The PDK used here is IHP SG13G2 with a modified .lib file: the timing, capacitance and power values were changed, while the .lef, .gds and wire RC files are unchanged. All results below are for the modified .lib, and differ from what the original PDK gives.

File: src/rtl/pipeline_ctrl_pkg.sv
// Shared LC-3b pipeline types for the stall/flush sequencer: register index,
// control word, sequencer state and the NOP control word used for bubbles/flushes.
package pipeline_ctrl_pkg;

    localparam int unsigned REG_W  = 3;
    localparam int unsigned CNT_W  = 16;
    localparam int unsigned WORD_W = 16;

    typedef logic [REG_W-1:0]  lc3b_reg;
    typedef logic [WORD_W-1:0] lc3b_word;

    typedef enum logic {
        RUN  = 1'b0,
        WAIT = 1'b1
    } pipe_ctrl_state_t;

    // Latch-input muxes select this when a stage must hold a bubble.
    localparam lc3b_word NOP_CW = WORD_W'(0);

endpackage

File: src/rtl/pipeline_ctrl_hazard_detect.sv
// Load-use hazard detector: flags an ID instruction that reads the destination
// of a load currently in EX.
module hazard_detect
    import pipeline_ctrl_pkg::*;
(
    input  logic    ex_is_load_i,
    input  lc3b_reg ex_dest_i,
    input  lc3b_reg id_src1_i,
    input  lc3b_reg id_src2_i,
    input  logic    id_src1_v_i,
    input  logic    id_src2_v_i,
    output logic    hz_o
);

    always_comb begin
        hz_o = ex_is_load_i &
               ((id_src1_v_i & (id_src1_i == ex_dest_i)) |
                (id_src2_v_i & (id_src2_i == ex_dest_i)));
    end

endmodule

File: src/rtl/pipeline_ctrl.sv
// Stall/flush sequencer for the five-stage LC-3b pipeline.
// Optional stall counters are enabled by defining PIPELINE_CTRL_PERF_EN.
module pipeline_ctrl
    import pipeline_ctrl_pkg::*;
(
    input  logic             clk,
    input  logic             reset,
`ifdef PIPELINE_CTRL_PERF_EN
    output logic [CNT_W-1:0] istall_cnt_o,
    output logic [CNT_W-1:0] dstall_cnt_o,
`endif
    input  logic             imem_resp_i,
    input  logic             dmem_resp_i,
    input  logic             mem_rd_i,
    input  logic             mem_wr_i,
    input  logic             ex_is_load_i,
    input  lc3b_reg          ex_dest_i,
    input  lc3b_reg          id_src1_i,
    input  lc3b_reg          id_src2_i,
    input  logic             id_src1_v_i,
    input  logic             id_src2_v_i,
    input  logic             br_taken_i,
    output logic             imem_read_o,
    output logic             dmem_read_o,
    output logic             dmem_write_o,
    output logic             load_pc_o,
    output logic             load_if_id_o,
    output logic             load_id_ex_o,
    output logic             load_ex_mem_o,
    output logic             load_mem_wb_o,
    output logic             bubble_id_ex_o,
    output logic             flush_o,
    output logic             pcmux_sel_o
);

    pipe_ctrl_state_t st_q, st_d;
    logic             i_done_q, i_done_d;
    logic             d_done_q, d_done_d;

    logic dmem_need;
    logic i_ok;
    logic d_ok;
    logic advance;
    logic hz;

    hazard_detect u_hazard_detect (
        .ex_is_load_i (ex_is_load_i),
        .ex_dest_i    (ex_dest_i),
        .id_src1_i    (id_src1_i),
        .id_src2_i    (id_src2_i),
        .id_src1_v_i  (id_src1_v_i),
        .id_src2_v_i  (id_src2_v_i),
        .hz_o         (hz)
    );

    always_ff @(posedge clk) begin
        if (reset) begin
            st_q     <= RUN;
            i_done_q <= 1'b0;
            d_done_q <= 1'b0;
        end else begin
            st_q     <= st_d;
            i_done_q <= i_done_d;
            d_done_q <= d_done_d;
        end
    end

    // Advance is Mealy so a single-cycle hit costs no extra cycle.
    always_comb begin
        st_d           = st_q;
        i_done_d       = i_done_q;
        d_done_d       = d_done_q;
        imem_read_o    = 1'b0;
        dmem_read_o    = 1'b0;
        dmem_write_o   = 1'b0;
        load_pc_o      = 1'b0;
        load_if_id_o   = 1'b0;
        load_id_ex_o   = 1'b0;
        load_ex_mem_o  = 1'b0;
        load_mem_wb_o  = 1'b0;
        bubble_id_ex_o = 1'b0;
        flush_o        = 1'b0;
        pcmux_sel_o    = 1'b0;

        dmem_need = mem_rd_i | mem_wr_i;
        i_ok      = i_done_q | imem_resp_i;
        d_ok      = ~dmem_need | d_done_q | dmem_resp_i;
        advance   = i_ok & d_ok;

        if (advance) begin
            st_d     = RUN;
            i_done_d = 1'b0;
            d_done_d = 1'b0;
        end else begin
            case (st_q)
                RUN: begin
                    st_d     = WAIT;
                    i_done_d = imem_resp_i;
                    d_done_d = dmem_need & dmem_resp_i;
                end
                WAIT: begin
                    st_d     = WAIT;
                    i_done_d = i_done_q | imem_resp_i;
                    d_done_d = d_done_q | (dmem_need & dmem_resp_i);
                end
            endcase
        end

        // Completed accesses are not re-issued while the other one is pending.
        if (!reset) begin
            imem_read_o  = ~i_done_q;
            dmem_read_o  = mem_rd_i & ~d_done_q;
            dmem_write_o = mem_wr_i & ~d_done_q;
            if (advance) begin
                load_id_ex_o  = 1'b1;
                load_ex_mem_o = 1'b1;
                load_mem_wb_o = 1'b1;
                if (br_taken_i) begin
                    flush_o      = 1'b1;
                    pcmux_sel_o  = 1'b1;
                    load_pc_o    = 1'b1;
                    load_if_id_o = 1'b1;
                end else if (hz) begin
                    bubble_id_ex_o = 1'b1;
                end else begin
                    load_pc_o    = 1'b1;
                    load_if_id_o = 1'b1;
                end
            end
        end
    end

`ifdef PIPELINE_CTRL_PERF_EN
    // Saturating stall counters; a D stall is counted only once fetch is satisfied.
    always_ff @(posedge clk) begin
        if (reset) begin
            istall_cnt_o <= '0;
            dstall_cnt_o <= '0;
        end else begin
            if (!advance && !i_ok && (istall_cnt_o != {CNT_W{1'b1}})) begin
                istall_cnt_o <= istall_cnt_o + CNT_W'(1);
            end
            if (!advance && i_ok && !d_ok && (dstall_cnt_o != {CNT_W{1'b1}})) begin
                dstall_cnt_o <= dstall_cnt_o + CNT_W'(1);
            end
        end
    end
`endif

endmodule

File: config.mk
export PLATFORM = ihp-sg13g2
export DESIGN_NAME = pipeline_ctrl
export DESIGN_NICKNAME = d
export VERILOG_FILES = /design/src/rtl/pipeline_ctrl_pkg.sv /design/src/rtl/pipeline_ctrl_hazard_detect.sv /design/src/rtl/pipeline_ctrl.sv
export SDC_FILE = /design/constraint.sdc
export NUM_CORES = 1
export LEC_CHECK = 0
export ABC_AREA = 1
export BUFFER_PORTS_ARGS = -buffer_cell sg13g2_buf_2
export CAP_MARGIN = 15
export CORE_AREA = 18 18 81 84
export CTS_CLUSTER_DIAMETER = 30
export DETAILED_ROUTE_END_ITERATION = 8
export DIE_AREA = 0 0 99 102
export LIB_FILES = /design/modified/sg13g2_stdcell_typ_1p20V_25C.lib
export SLEW_MARGIN = 15
export SYNTH_ARGS = -nofsm -noshare
export SYNTH_HDL_FRONTEND = slang
export SYNTH_SLANG_ARGS = --single-unit
File: constraint.sdc
create_clock -name clk -period 0.8 [get_ports clk]
set_input_delay 0.16 -clock clk [delete_from_list [all_inputs] [get_ports clk]]
set_output_delay 0.16 -clock clk [all_outputs]
set_load 0.005 [all_outputs]
File: ihp-sg13g2_excerpts/config.mk
# Excerpt of ihp-sg13g2/config.mk
# A value set with ?= is a default, which the design's own settings replace.
export DONT_USE_CELLS += \
sg13g2_lgcp_1 \
sg13g2_sighold \
sg13g2_slgcp_1 \
sg13g2_dfrbp_2
export IO_PLACER_V ?= Metal2
export IO_PLACER_H ?= Metal3
export CORE_MARGIN ?= 17.5
export PLACE_DENSITY ?= 0.65
export MIN_ROUTING_LAYER    ?= Metal2
export MAX_ROUTING_LAYER    ?= Metal5
File: ihp-sg13g2_excerpts/tech.lef
# Excerpt of ihp-sg13g2/lef/sg13g2_tech.lef
LAYER Metal2
  TYPE ROUTING ;
  DIRECTION VERTICAL ;
  PITCH 0.48 ;
  WIDTH 0.20 ;
END Metal2
LAYER Metal3
  TYPE ROUTING ;
  DIRECTION HORIZONTAL ;
  PITCH 0.42 ;
  WIDTH 0.20 ;
END Metal3
LAYER Metal4
  TYPE ROUTING ;
  DIRECTION VERTICAL ;
  PITCH 0.48 ;
  WIDTH 0.20 ;
END Metal4
LAYER Metal5
  TYPE ROUTING ;
  DIRECTION HORIZONTAL ;
  PITCH 0.42 ;
  WIDTH 0.20 ;
END Metal5
# Excerpt of ihp-sg13g2/lef/sg13g2_stdcell.lef
SITE CoreSite
  CLASS CORE ;
  SIZE 0.48 BY 3.78 ;
END CoreSite
File: ihp-sg13g2_excerpts/setRC.tcl
# Excerpt of ihp-sg13g2/setRC.tcl
# kohm/um and pF/um, for estimates until the routed wires are extracted.
set_layer_rc -layer Metal2 -resistance 2.53519E-03 -capacitance 1.69121E-04
set_layer_rc -layer Metal3 -resistance 1.54329E-03 -capacitance 1.82832E-04
set_layer_rc -layer Metal4 -resistance 6.31424E-04 -capacitance 1.66454E-04
set_layer_rc -layer Metal5 -resistance 6.84051E-04 -capacitance 8.57431E-05
set_wire_rc -signal -resistance 2.07259E-03 -capacitance 1.73072E-04
set_wire_rc -clock -resistance 2.48603E-03 -capacitance 1.44812E-04
File: ihp-sg13g2_excerpts/modified/cells.lib
/* Modified .lib (not the original IHP SG13G2 values) */
/* Excerpt of the modified library that the flow read. It holds, for a selection of cell families,
   the type with the most total area after synthesis (run 1). It also covers part of the worst setup
   path after synthesis (run 1). Delay tables are given for some arcs of that path, cut to the rows
   and columns near its slews and loads. Further tables are examples, with their first few index
   points only. Everything else is left out. */
/* /design/modified/sg13g2_stdcell_typ_1p20V_25C.lib (modified) */
library (sg13g2_stdcell_typ_1p20V_25C) {
  delay_model : table_lookup;
  capacitive_load_unit (1,pf);
  leakage_power_unit : "1pW";
  time_unit : "1ns";
  voltage_unit : "1V";
  input_threshold_pct_fall : 50;
  input_threshold_pct_rise : 50;
  nom_voltage : 1.2;
  output_threshold_pct_fall : 50;
  output_threshold_pct_rise : 50;
  slew_lower_threshold_pct_fall : 20;
  slew_lower_threshold_pct_rise : 20;
  slew_upper_threshold_pct_fall : 80;
  slew_upper_threshold_pct_rise : 80;
  power_lut_template (POWER_7x7ds1) {
    variable_1 : input_transition_time;
    variable_2 : total_output_net_capacitance;
  }
  lu_table_template (TIMING_DELAY_7x7ds1) {
    variable_1 : input_net_transition;
    variable_2 : total_output_net_capacitance;
  }
  power_lut_template (passive_POWER_7x1ds1) {
    variable_1 : input_transition_time;
  }
  cell (sg13g2_a22oi_1) {
    area : 10.8486;
    cell_leakage_power : 194.411;
    pin (Y) {
      direction : "output";
      function : "!((A1*A2)+(B1*B2))";
      timing () {
        related_pin : "A1";
        timing_sense : negative_unate;
        timing_type : combinational;
        cell_rise (TIMING_DELAY_7x7ds1) {
          index_1 ("0.0186, 0.0966, 0.174");
          index_2 ("0.001, 0.0234, 0.039");
          values ( \
            "0.0535345, 0.183694, 0.272984", \
            "0.0812077, 0.216667, 0.306326", \
            "0.097664, 0.244113, 0.334573" \
          );
        }
      }
    }
    pin (A1) {
      direction : "input";
      capacitance : 0.00263807;
    }
    pin (A2) {
      direction : "input";
      capacitance : 0.00263134;
    }
    pin (B1) {
      direction : "input";
      capacitance : 0.00258219;
    }
    pin (B2) {
      direction : "input";
      capacitance : 0.00256308;
    }
  }
  cell (sg13g2_buf_1) {
    area : 7.2576;
    cell_leakage_power : 132.38;
    pin (X) {
      direction : "output";
      function : "A";
      timing () {
        related_pin : "A";
        timing_sense : positive_unate;
        timing_type : combinational;
        cell_rise (TIMING_DELAY_7x7ds1) {
          index_1 ("0.0186, 0.0966");
          index_2 ("0.001, 0.0234, 0.039");
          values ( \
            "0.0521859, 0.121081, 0.166836", \
            "0.087123, 0.156689, 0.202519" \
          );
        }
      }
    }
    pin (A) {
      direction : "input";
      capacitance : 0.00178808;
    }
  }
  cell (sg13g2_dfrbpq_1) {
    area : 48.9888;
    cell_leakage_power : 806.615;
    pin (Q) {
      direction : "output";
      function : "IQ";
      timing () {
        related_pin : "CLK";
        timing_sense : non_unate;
        timing_type : rising_edge;
        cell_rise (TIMING_DELAY_7x7ds1) {
          index_1 ("0.0186, 0.0966");
          index_2 ("0.001, 0.0234, 0.039");
          values ( \
            "0.117234, 0.166167, 0.198654", \
            "0.145412, 0.194776, 0.227351" \
          );
        }
      }
    }
    pin (CLK) {
      direction : "input";
      capacitance : 0.00246502;
      internal_power () {
        rise_power (passive_POWER_7x1ds1) {
          index_1 ("0.0186, 0.0966, 0.174");
          values ( \
            "0.00983165, 0.00948784, 0.00951134" \
          );
        }
      }
    }
    pin (D) {
      direction : "input";
      capacitance : 0.00126346;
    }
    pin (RESET_B) {
      direction : "input";
      capacitance : 0.00452713;
    }
    ff (IQ,IQN) {
      clear : "RESET_B'";
      clocked_on : "CLK";
      next_state : "D";
    }
  }
  cell (sg13g2_inv_1) {
    area : 5.4432;
    cell_leakage_power : 89.4645;
    pin (Y) {
      direction : "output";
      function : "!(A)";
    }
    pin (A) {
      direction : "input";
      capacitance : 0.00240866;
    }
  }
  cell (sg13g2_inv_2) {
    area : 7.2576;
    pin (Y) {
      direction : "output";
      function : "!(A)";
      timing () {
        related_pin : "A";
        timing_sense : negative_unate;
        timing_type : combinational;
        cell_fall (TIMING_DELAY_7x7ds1) {
          index_1 ("0.0966, 0.174");
          index_2 ("0.001, 0.0468, 0.078");
          values ( \
            "0.0420883, 0.144216, 0.190699", \
            "0.0528435, 0.185964, 0.240603" \
          );
        }
      }
    }
    pin (A) {
      direction : "input";
      capacitance : 0.0047669;
    }
  }
  cell (sg13g2_nand2_1) {
    area : 7.2576;
    cell_leakage_power : 86.1203;
    pin (Y) {
      direction : "output";
      function : "!(A*B)";
      timing () {
        related_pin : "A";
        timing_sense : negative_unate;
        timing_type : combinational;
        cell_rise (TIMING_DELAY_7x7ds1) {
          index_1 ("0.0186, 0.0966");
          index_2 ("0.001, 0.0234");
          values ( \
            "0.0258985, 0.0990207", \
            "0.0498244, 0.147645" \
          );
        }
      }
    }
    pin (A) {
      direction : "input";
      capacitance : 0.00202015;
    }
    pin (B) {
      direction : "input";
      capacitance : 0.00208468;
    }
  }
  cell (sg13g2_nor2_1) {
    area : 7.2576;
    cell_leakage_power : 131.848;
    pin (Y) {
      direction : "output";
      function : "!(A+B)";
      timing () {
        related_pin : "B";
        timing_sense : negative_unate;
        timing_type : combinational;
        cell_rise (TIMING_DELAY_7x7ds1) {
          index_1 ("0.0186, 0.0966");
          index_2 ("0.001, 0.0234");
          values ( \
            "0.0258739, 0.122555", \
            "0.0425724, 0.148327" \
          );
        }
      }
      internal_power () {
        related_pin : "B";
        rise_power (POWER_7x7ds1) {
          index_1 ("0.0186, 0.0966, 0.174");
          index_2 ("0.001, 0.0234");
          values ( \
            "0.00218997, 0.00259958", \
            "0.00210819, 0.00235125", \
            "0.00225926, 0.00232957" \
          );
        }
      }
    }
    pin (A) {
      direction : "input";
      capacitance : 0.00276702;
    }
    pin (B) {
      direction : "input";
      capacitance : 0.00265634;
    }
  }
  cell (sg13g2_nor2_2) {
    area : 10.8864;
    pin (Y) {
      direction : "output";
      function : "!(A+B)";
      timing () {
        related_pin : "A";
        timing_sense : negative_unate;
        timing_type : combinational;
        cell_rise (TIMING_DELAY_7x7ds1) {
          index_1 ("0.0186, 0.0966");
          index_2 ("0.001, 0.0234, 0.039");
          values ( \
            "0.0287581, 0.0775282, 0.110639", \
            "0.0457915, 0.0999355, 0.133627" \
          );
        }
      }
    }
    pin (A) {
      direction : "input";
      capacitance : 0.00528102;
    }
    pin (B) {
      direction : "input";
      capacitance : 0.00509993;
    }
  }
  cell (sg13g2_nor3_2) {
    area : 16.3296;
    pin (Y) {
      direction : "output";
      function : "!(A+B+C)";
      timing () {
        related_pin : "C";
        timing_sense : negative_unate;
        timing_type : combinational;
        cell_fall (TIMING_DELAY_7x7ds1) {
          index_1 ("0.0186, 0.0966");
          index_2 ("0.001, 0.0468");
          values ( \
            "0.0159985, 0.0547783", \
            "0.0316751, 0.0886665" \
          );
        }
      }
    }
    pin (A) {
      direction : "input";
      capacitance : 0.00524132;
    }
    pin (B) {
      direction : "input";
      capacitance : 0.00523414;
    }
    pin (C) {
      direction : "input";
      capacitance : 0.00507038;
    }
  }
  cell (sg13g2_o21ai_1) {
    area : 9.072;
    cell_leakage_power : 206.423;
    pin (Y) {
      direction : "output";
      function : "!((A1+A2)*B1)";
      timing () {
        related_pin : "A1";
        timing_sense : negative_unate;
        timing_type : combinational;
        cell_rise (TIMING_DELAY_7x7ds1) {
          index_1 ("0.0186, 0.0966");
          index_2 ("0.001, 0.0234, 0.039");
          values ( \
            "0.046789, 0.156539, 0.231689", \
            "0.0667438, 0.179222, 0.25457" \
          );
        }
      }
    }
    pin (A1) {
      direction : "input";
      capacitance : 0.00259609;
    }
    pin (A2) {
      direction : "input";
      capacitance : 0.00257226;
    }
    pin (B1) {
      direction : "input";
      capacitance : 0.00247142;
    }
  }
  cell (sg13g2_tiehi) {
    area : 7.2576;
    cell_leakage_power : 70.26;
    pin (L_HI) {
      direction : "output";
      function : "1";
    }
  }
  cell (sg13g2_xnor2_1) {
    area : 14.5152;
    cell_leakage_power : 346.685;
    pin (Y) {
      direction : "output";
      function : "!(A^B)";
      timing () {
        related_pin : "A";
        timing_sense : non_unate;
        timing_type : combinational;
        cell_rise (TIMING_DELAY_7x7ds1) {
          index_1 ("0.0186, 0.0966, 0.174");
          index_2 ("0.001, 0.0234, 0.039");
          values ( \
            "0.0467806, 0.160317, 0.237658", \
            "0.0704665, 0.187981, 0.265636", \
            "0.0851806, 0.211876, 0.290201" \
          );
        }
      }
      internal_power () {
        related_pin : "B";
        rise_power (POWER_7x7ds1) {
          index_1 ("0.0186, 0.0966, 0.174");
          index_2 ("0.001, 0.0234, 0.039");
          values ( \
            "0.00843194, 0.0083969, 0.0082056", \
            "0.00807452, 0.00824163, 0.00820102", \
            "0.00808043, 0.0082564, 0.00819811" \
          );
        }
      }
    }
    pin (A) {
      direction : "input";
      capacitance : 0.00387904;
    }
    pin (B) {
      direction : "input";
      capacitance : 0.00351093;
    }
  }
}
# results with the modified .lib
## Cells and area after synthesis (run 1), for the excerpt's cell types

Instances and area:

| cell | count | area (um^2) |
|---|---|---|
| dfrbpq_1 | 3 | 147.0 |
| nor2_1 | 10 | 72.6 |
| xnor2_1 | 4 | 58.1 |
| nor3_2 | 3 | 49.0 |
| inv_1 | 7 | 38.1 |
| buf_1 | 4 | 29.0 |
| nand2_1 | 3 | 21.8 |
| o21ai_1 | 2 | 18.1 |
| nor2_2 | 1 | 10.9 |
| a22oi_1 | 1 | 10.8 |
| inv_2 | 1 | 7.3 |
| tiehi | 1 | 7.3 |
| other types (3) | 9 | 81.6 |
| total | 49 | 551.5 |

## Cell delays on the worst setup path before layout (run 1)

Ideal clock, no wire load.

- Kind: input to output
- Input arrival: 0.1600 ns

Arc by arc:

| cell | timing arc | transitions | slew at the input (ns) | load capacitance (pF) | arc delay (ns) |
|---|---|---|---|---|---|
| nor2_2 | A to Y | fall to rise | 0.0000 | 0.0077 | 0.0388 |
| nor3_2 | C to Y | rise to fall | 0.0346 | 0.0075 | 0.0252 |
| nor3_2 | C to Y | fall to rise | 0.0239 | 0.0156 | 0.0832 |
| inv_2 | A to Y | rise to fall | 0.0968 | 0.0079 | 0.0575 |
| nor2_1 | B to Y | fall to rise | 0.0389 | 0.0068 | 0.0559 |
| buf_1 | A to X | rise to rise | 0.0565 | 0.0050 | 0.0815 |

- Arrival: 0.5022 ns
- Required time: 0.6400 ns
- Slack: 0.1378 ns

# results with the modified .lib
==> results of run 1 <==
[routing by layer]
metal   track usage  up-vias  share of wire
Metal5            0        -              0
Metal4     0.001881        0          0.014
Metal3      0.04348        2           0.48
Metal2      0.05360      132           0.51
Metal1            -      213              -
[synth_stat cells]
| cell type | count |
|---|---|
| o21ai_1 | 2 |
| nor2b_1 | 5 |
| nand2_1 | 3 |
| a21oi_1 | 1 |
| tiehi | 1 |
| a22oi_1 | 1 |
| dfrbpq_1 | 3 |
| xnor2_1 | 4 |
| nor2_1 | 10 |
| inv_2 | 1 |
| buf_1 | 4 |
| nor3_2 | 3 |
| inv_1 | 7 |
| nor3_1 | 3 |
| nor2_2 | 1 |
[cells by family (layout without fill, tap and decap cells)]
kind of cell | Yosys count | after routing | share of synthesized area
AOI/OAI and AO/OA | 4 | 4 | 0.06902
DFF | 3 | 3 | 0.2665
buffers and inverters | 12 | 44 | 0.1349
xor gates and xnor gates | 4 | 4 | 0.1053
other | 1 | 3 | 0.01316
and+or+nand+nor | 25 | 25 | 0.4112
[area by class of cell]
type	count	area, sq um
Fill cell	318	3115
Multi-Input combinational cell	33	359.3
Timing Repair Buffer	32	284.9
Sequential cell	3	150.6
Inverter	8	45.36
Clock buffer	3	27.22
Tie cell	3	21.77
Clock inverter	1	5.443
[sequential cells by signal, summed over array words and instances (netlist names)]
name      cells
i_done_q      1
d_done_q      1
st_q          1
[timing repair]
item                                    4_1_cts  5_1_grt
setup buffers                                 1        1
gates resized for setup                       1       11
hold endpoints to repair                      0        0
endpoints found under the setup margin        3        8
pin swaps                                     1        7
[where the power goes]
part / total, mW / switching, mW / internal [mW]
clock network: 0.111 / 0.0426 / 0.0682
logic: 0.121 / 0.0547 / 0.0661
registers: 0.195 / 0.00335 / 0.192
[worst max path at each step]
stage | endpoint | slack (ns)
2_1_floorplan | pcmux_sel_o | 0.14
6_report | bubble_id_ex_o | 0.04
3_3_place_gp | bubble_id_ex_o | 0.03
4_1_cts | bubble_id_ex_o | 0.004
5_1_grt | bubble_id_ex_o | -0.02
3_5_place_dp | load_pc_o | 0.01
==> results.sh, run 1 <==
export IMPL_wl_metal3_um=807
export IMPL_timing_final_crit_share=0.9452
export IMPL_holdBufCountCts=0
export IMPL_criticalPathCategory="in2out"
export IMPL_cp_end_kind="output pin"
export IMPL_area_growth_synth_to_final_pct=62.17
export IMPL_p_leak_nw=235.9
export IMPL_antenna_found_initial=0
export IMPL_layout_cells_most_common="buf_2"
export IMPL_min_from="reset"
export IMPL_drc=0
export IMPL_cap_viol_max_count=0
export IMPL_drtAntennaViolNets=0
export IMPL_hold_viol_final=0
export IMPL_synth_top_area_share=0.2665
export IMPL_dp_hpwl_mm=1.476
export IMPL_synth_area_top_cells="dfrbpq_1, nor2_1, xnor2_1"
export IMPL_post_place_ws_ns=0.01413
export IMPL_routed_wl_mm=1.690
export IMPL_ys_ff_latch=3
export IMPL_critPathArrivalTime_ns=0.60
export IMPL_clk_pin_slew_ns=0.03
export IMPL_synth_cell_types=15
export IMPL_fin_setup_tns_ns=0
export IMPL_postSynthAreaPerCell_sq_um=11.26
export IMPL_netlist_top_cell_by_area="dfrbpq_1"
export IMPL_cp_max_fo=3
export IMPL_max_freq_ghz=1.322
export IMPL_stdcell_count=83
export IMPL_irDropWorstVdd_v=0.001637
export IMPL_worst_pin_slew_ns=0.08642
export IMPL_die_area_sq_um=10100
export IMPL_final_max_slew_viol_count=0
export IMPL_min_to="i_done_q"
export IMPL_finalSetupViolCount=0
export IMPL_clock_latency_ns=0.14
export IMPL_min_path_cells=2
export IMPL_nets=103
export IMPL_fin_util=0.2231
export IMPL_cts_tree="done"
export IMPL_synth_cells=49
export IMPL_routedWlPerCell_um=20.36
export IMPL_drive_gt1_frac=0.5904
export IMPL_cp_num_buf_inv=2
export IMPL_drtIter0Drc=20
export IMPL_setup_ws_ns=0.04384
export IMPL_place_congestion=0.5303
export IMPL_rsz0062_at_grt="yes"
export IMPL_crit_family="simple AND/OR/NAND/NOR gates"
export IMPL_placed_area_sq_um=807.4
export IMPL_fin_skew_ns=0.0009878
export IMPL_slowest_delay_ns=0.08
export IMPL_firstDrtPassIters=4
export IMPL_r2r_slack_ns=0.35
export IMPL_grt_start_max_net_pins=7
export IMPL_n_antenna_cell=0
export IMPL_fin_crit_ns=0.7562
export IMPL_dpl_cell_count=77
export IMPL_drv_fanout=0
export IMPL_vias=347
export IMPL_ys_seq_area_frac=0.2665
export IMPL_viasPerCell=4.181
export IMPL_rows=17
export IMPL_slew_limit_headroom=0.9655
export IMPL_cts_buffers=3
export IMPL_ctsHtreeMaxLevel=1
export IMPL_metal2_length_um=860
export IMPL_start_util=0.1376
export IMPL_wl_metal4_um=23
export IMPL_coreArea_sq_um=4010
export IMPL_taps=0
export IMPL_crit_path_start_kind="input pin"
export IMPL_die_h_um=102
export IMPL_crit_chain="buf_2, xnor2_1, nand2_2, nor2_2, nor2_2, nor3_2, buf_2"
export IMPL_r2r_end="d_done_q"
export IMPL_cts_buffer_depth=2
export IMPL_cts_num_sinks=3
export IMPL_mostFrequentLayoutCells="buf_2, inv_1, nor2_2, nor2_1, xnor2_1"
export IMPL_syn_area_sq_um=551.6
export IMPL_status="finished, final reports clean"
export IMPL_root_buffer="buf_2"
export IMPL_stdcell_area_sq_um=894.5
export IMPL_r2r_start="d_done_q"
export IMPL_port_buffers=29
export IMPL_crit_slowest_cell="xnor2_1"
export IMPL_crit_cells=7
export IMPL_grt_overflow=0
export IMPL_holdCritPathClass="in2reg"
export IMPL_required_ns=0.64
export IMPL_track_usage=0.02451
export IMPL_startpoint="ex_dest_i[2]"
export IMPL_io_pins=30
export IMPL_p_per_area_nw_per_um2=477.7
export IMPL_timing_hold_ws_ns=0.1708
export IMPL_r2r_cells=4
export IMPL_grt_pass1_vias=397
export IMPL_ys_warn_count=1
export IMPL_die_w_um=99
export IMPL_grt_pass1_wl_mm=2.556
export IMPL_totalPowerFinal_uw=427.3
Note: power is estimated with default switching activity, not from simulation.
==> run 2, diff against run 1 <==
--- a/config.mk
+++ b/config.mk
@@ -6,12 +6,13 @@
 export NUM_CORES = 1
 export LEC_CHECK = 0
 export ABC_AREA = 1
-export BUFFER_PORTS_ARGS = -buffer_cell sg13g2_buf_2
 export CAP_MARGIN = 15
-export CORE_AREA = 18 18 81 84
+export CORE_AREA = 25 25 88 91
 export CTS_CLUSTER_DIAMETER = 30
 export DETAILED_ROUTE_END_ITERATION = 8
-export DIE_AREA = 0 0 99 102
+export DIE_AREA = 0 0 113 116
+export DONT_BUFFER_PORTS = 1
+export HOLD_SLACK_MARGIN = 0.05
 export LIB_FILES = /design/modified/sg13g2_stdcell_typ_1p20V_25C.lib
 export SLEW_MARGIN = 15
 export SYNTH_ARGS = -nofsm -noshare
# results with the modified .lib
==> run 2 against run 1 <==
Sequential cell count did not move. Highest routed layer unchanged. Clock power about the same. Routed wire length shrank 13%. Critical path type is now reg2out.
==> results.sh, run 2 (same netlist as run 1, synthesis figures left out) <==
export IMPL_rsz0062_at_grt="no"
export IMPL_cp_max_fo=4
export IMPL_reg_top3="d_done_q: 1 flops, i_done_q: 1 flops, st_q: 1 flops"
export IMPL_rows=17
export IMPL_coreArea_sq_um=4010
export IMPL_die_h_um=116
export IMPL_stdcell_count=52
export IMPL_drc=0
export IMPL_cts_buffers=3
export IMPL_fin_crit_ns=0.7166
export IMPL_dp_hpwl_mm=1.371
export IMPL_grt_start_max_net_pins=7
export IMPL_worst_pin_slew_ns=0.1196
export IMPL_drtIter0Drc=14
export IMPL_status="finished, final reports clean"
export IMPL_max_freq_ghz=1.396
export IMPL_final_max_slew_viol_count=0
export IMPL_routed_wl_mm=1.465
export IMPL_metal2_length_um=553
export IMPL_drtAntennaViolNets=0
export IMPL_die_w_um=113
export IMPL_viasPerCell=4.904
export IMPL_grt_overflow=0
export IMPL_finalSetupViolCount=0
export IMPL_io_pins=30
export IMPL_regArea_sq_um=147.0
export IMPL_fillers=312
export IMPL_layout_cells_most_common="nor2_1"
export IMPL_place_congestion=0.5548
export IMPL_wl_metal4_um=7
export IMPL_drv_fanout=0
export IMPL_holdCritPathClass="in2reg"
export IMPL_fin_util=0.1448
export IMPL_criticalPathCategory="reg2out"
export IMPL_cp_end_kind="output pin"
export IMPL_fin_setup_tns_ns=0
export IMPL_grt_pass1_vias=254
export IMPL_cts_tree="done"
export IMPL_port_buffers=0
export IMPL_taps=0
export IMPL_hold_viol_final=0
export IMPL_multi_input_area_sq_um=326.6
export IMPL_start_util=0.1376
export IMPL_crit_path_start_kind="flip-flop"
export IMPL_p_per_area_nw_per_um2=627.6
export IMPL_drive_gt1_frac=0.1731
export IMPL_n_antenna_cell=0
export IMPL_clk_pin_slew_ns=0.03
export IMPL_mostFrequentLayoutCells="nor2_1, inv_1, nor2b_1, xnor2_1"
export IMPL_timing_hold_ws_ns=0.06539
export IMPL_antenna_found_initial=0
export IMPL_setup_ws_ns=0.08345
export IMPL_fin_skew_ns=0.001520
export IMPL_post_place_ws_ns=0.1430
export IMPL_p_leak_nw=259.0
export IMPL_timing_final_crit_share=0.8957
export IMPL_wl_metal3_um=905
export IMPL_clock_latency_ns=0.14
export IMPL_firstDrtPassIters=2
export IMPL_vias=255
export IMPL_ctsHtreeMaxLevel=1
export IMPL_grt_pass1_wl_mm=1.987
export IMPL_area_growth_synth_to_final_pct=5.263
export IMPL_dpl_cell_count=48
export IMPL_cts_buffer_depth=2
export IMPL_root_buffer="buf_2"
export IMPL_required_ns=0.64
export IMPL_routedWlPerCell_um=28.17
export IMPL_die_area_sq_um=13110
export IMPL_track_usage=0.01542
export IMPL_cts_num_sinks=3
export IMPL_cap_viol_max_count=0
export IMPL_irDropWorstVdd_v=0.001299
export IMPL_slew_limit_headroom=0.9523
export IMPL_nets=72
export IMPL_critPathArrivalTime_ns=0.56
## run 2: changes by cell type in the layout (fill, tap and decap cells not counted), sizes merged
cell / previous run / this run
buf: 35 / 4
## run 2: metal layers
metal   vias up  global-route usage  share of wire
Metal1      151                   -              -
Metal2      100             0.02883           0.38
Metal5        -                   0              0
Metal3        4             0.03219           0.62
Metal4        0                   0         0.0048
## run 2: per-stage QoR
step / instance area (sq um) / total power, mW
6_report: 580.6 / 0.3644
5_1_grt: 580.6 / 0.3847
4_1_cts: 577.0 / 0.3691
3_5_place_dp: 544.3 / 0.2566
3_3_place_gp: 544.3 / 0.2534
2_1_floorplan: 566.1 / 0.2475
## run 2: final timing paths
kind         cells after the start              to      from  slack (ns)
min                              1        i_done_q     reset        0.07
min reg2reg                      2        i_done_q  i_done_q        0.25
max                              4  bubble_id_ex_o  d_done_q        0.08
max reg2reg                      4        d_done_q  d_done_q        0.32
## run 2: layout make-up
class                           count  area share
Tie cell                            3     0.03750
Inverter                            8     0.07813
Timing Repair Buffer                1     0.01250
Sequential cell                     3      0.2531
Clock buffer                        3     0.04688
Multi-Input combinational cell     33      0.5625
Clock inverter                      1    0.009375
## run 2: critical path: stages, from the launching register on
cell,delay [ns]
dfrbpq_1,0.16
nor3_2,0.04
nor3_2,0.08
inv_2,0.06
nor3_2,0.08
## run 2: report_power, final
part | internal, mW | switching (mW)
registers | 0.190 | 0.00428
clock network | 0.0682 | 0.0416
logic | 0.0286 | 0.0311
total | 0.287 | 0.0770
## run 2: timing repair
| item | 4_1_cts | 5_1_grt |
|---|---|---|
| hold buffers | 0 | 0 |
| setup buffers | 0 | 0 |
| hold endpoints to repair | 0 | 0 |
| endpoints found under the setup margin | 0 | 2 |
| gates resized for setup | 0 | 1 |
==> run 3, diff against run 2 <==
--- a/config.mk
+++ b/config.mk
@@ -5,7 +5,6 @@
 export SDC_FILE = /design/constraint.sdc
 export NUM_CORES = 1
 export LEC_CHECK = 0
-export ABC_AREA = 1
 export CAP_MARGIN = 15
 export CORE_AREA = 25 25 88 91
 export CTS_CLUSTER_DIAMETER = 30
# results with the modified .lib
==> run 3 against run 2 <==
Power increased by 3.2%. Clock power increased by 4%. Highest routed layer is now Metal3. Core utilization decreased by 0.14 points. Critical path depth unchanged.
==> results.sh, run 3 <==
export IMPL_p_leak_nw=258.7
export IMPL_placed_area_sq_um=473.6
export IMPL_cts_num_sinks=3
export IMPL_cap_viol_max_count=0
export IMPL_rows=17
export IMPL_drc=0
export IMPL_synth_cells=35
export IMPL_fin_crit_ns=0.7721
export IMPL_synth_compound_area_share=0.09331
export IMPL_mostFrequentLayoutCells="buf_1, xnor2_1"
export IMPL_synth_mux_area_frac=0
export IMPL_synth_cell_types=15
export IMPL_criticalPathCategory="in2out"
export IMPL_finalSetupViolCount=0
export IMPL_setup_ws_ns=0.02793
export IMPL_slew_limit_headroom=0.9534
export IMPL_p_per_area_nw_per_um2=654.0
export IMPL_n_antenna_cell=0
export IMPL_drtAntennaViolNets=0
export IMPL_clk_pin_slew_ns=0.03
export IMPL_port_buffers=0
export IMPL_synthTopCellsByCount="xnor2_1, nor2_1, and2_1, buf_1, dfrbpq_1"
export IMPL_reg_top3="d_done_q: 1 flops, i_done_q: 1 flops, st_q: 1 flops"
export IMPL_grt_pass1_vias=271
export IMPL_stdcell_area_sq_um=575.2
export IMPL_synth_top_area_share=0.3152
export IMPL_syn_area_sq_um=466.3
export IMPL_io_pins=30
export IMPL_required_ns=0.64
export IMPL_post_place_ws_ns=0.004544
export IMPL_routedWlPerCell_um=34.26
export IMPL_grt_overflow=0
export IMPL_cp_end_kind="output pin"
export IMPL_layout_cells_most_common="buf_1"
export IMPL_p_comb_frac=0.180
export IMPL_drtIter0Drc=9
export IMPL_track_usage=0.01699
export IMPL_start_util=0.1163
export IMPL_synth_comb_area_leader="simple AND/OR/NAND/NOR gates"
export IMPL_viasPerCell=5.370
export IMPL_cp_max_fo=5
export IMPL_cts_buffers=3
export IMPL_ctsHtreeMaxLevel=1
export IMPL_clock_latency_ns=0.14
export IMPL_drv_fanout=0
export IMPL_area_growth_synth_to_final_pct=23.35
export IMPL_firstDrtPassIters=4
export IMPL_netlist_top_cell_by_area="dfrbpq_1"
export IMPL_coreArea_sq_um=4010
export IMPL_yosys_most_used_dff="dfrbpq_1"
export IMPL_critPathArrivalTime_ns=0.61
export IMPL_crit_path_start_kind="input pin"
export IMPL_drive_gt1_frac=0.2174
export IMPL_cts_buffer_depth=2
export IMPL_seqPwrFrac=0.516
export IMPL_root_buffer="buf_2"
export IMPL_fin_skew_ns=0.001349
export IMPL_place_congestion=0.6363
export IMPL_ys_warn_count=1
export IMPL_max_freq_ghz=1.295
export IMPL_rsz0062_at_grt="yes"
export IMPL_grt_start_max_net_pins=7
export IMPL_synthSimpleGateAreaFrac=0.3269
export IMPL_synth_xor_area_frac=0.1868
export IMPL_holdCritPathClass="in2reg"
export IMPL_vias=247
export IMPL_final_max_slew_viol_count=0
export IMPL_p_clk_frac=0.304
export IMPL_fin_util=0.1434
export IMPL_p_int_uw=296.7
export IMPL_die_h_um=116
export IMPL_grt_pass1_wl_mm=2.253
export IMPL_timing_final_crit_share=0.9651
export IMPL_die_w_um=113
export IMPL_power_switching_uw=79.20
export IMPL_status="finished, final reports clean"
export IMPL_irDropWorstVdd_v=0.0005737
export IMPL_synth_area_top_cells="dfrbpq_1, xnor2_1, and2_1"
export IMPL_power_switching_share=0.2105
export IMPL_postSynthAreaPerCell_sq_um=13.32
export IMPL_antenna_found_initial=0
export IMPL_nets=66
export IMPL_yosysMostFrequentCell="xnor2_1"
export IMPL_ys_seq_area_frac=0.3152
export IMPL_routed_wl_mm=1.576
export IMPL_totalPowerFinal_uw=376.2
export IMPL_die_area_sq_um=13110
export IMPL_taps=0
export IMPL_fillers=317
export IMPL_ys_ff_latch=3
export IMPL_hold_viol_final=0
export IMPL_worst_pin_slew_ns=0.1169
export IMPL_cts_tree="done"
run 3: power by group through the flow:
stage	clock (mW)	combinational, mW	sequential [mW]
3_3_place_gp	0	0.0546	0.195
5_1_grt	0.133	0.0787	0.195
4_1_cts	0.117	0.0621	0.194
3_5_place_dp	0	0.0569	0.195
2_1_floorplan	0	0.0459	0.194
6_report	0.114	0.0678	0.194
run 3: routing by layer:
layer   up-vias  wire (um)  track usage
Metal5        -          0            0
Metal4        0          0            0
Metal3        0        884      0.03219
Metal2      113        691      0.03586
Metal1      134          -            -
run 3: worst paths after layout:
path,startpoint,to,slack (ns),cells past startpoint
worst min register to register,st_q,i_done_q,0.26,2
worst max register to register,d_done_q,d_done_q,0.21,6
worst min-delay path,reset,d_done_q,0.06,1
worst max-delay path,mem_wr_i,flush_o,0.03,4
run 3: metrics by stage:
step / TNS [ns] / cells / hold slack, ns
5_1_grt: -0.2687 / 46 / 0.05160
3_3_place_gp: 0 / 36 / 0.2035
3_5_place_dp: 0 / 36 / 0.2056
6_report: 0 / 46 / 0.06104
2_1_floorplan: -0.002620 / 37 / 0.2004
4_1_cts: 0 / 43 / 0.05818
run 3: cell type report:
| type | count | area [sq um] | share of cell area |
|---|---|---|---|
| tie | 3 | 21.77 | 0.03785 |
| clock buffer | 3 | 27.22 | 0.04732 |
| clock inverter | 1 | 5.443 | 0.009464 |
| sequential | 3 | 148.8 | 0.2587 |
| timing repair buffer | 9 | 74.39 | 0.1293 |
| multi-input combinational | 27 | 297.6 | 0.5173 |
run 3: timing repair:
action | 4_1_cts | 5_1_grt
setup buffers | 3 | 2
pin swaps | 2 | 4
hold buffers | 0 | 1
endpoints found under the hold margin | 0 | 2
resized for setup | 2 | 3
endpoints found under the setup margin | 4 | 8
run 3: logic make-up after synthesis:
logic type / count (synthesis)
xor gates and xnor gates: 6
AOI/OAI and AO/OA: 4
and+or+nand+nor: 17
other: 1
buffers and inverters: 4
DFF: 3
run 3: critical path: stages:
cell,delay (ns)
or2_1,0.12
a21oi_2,0.08
nor2b_2,0.11
and2_2,0.14
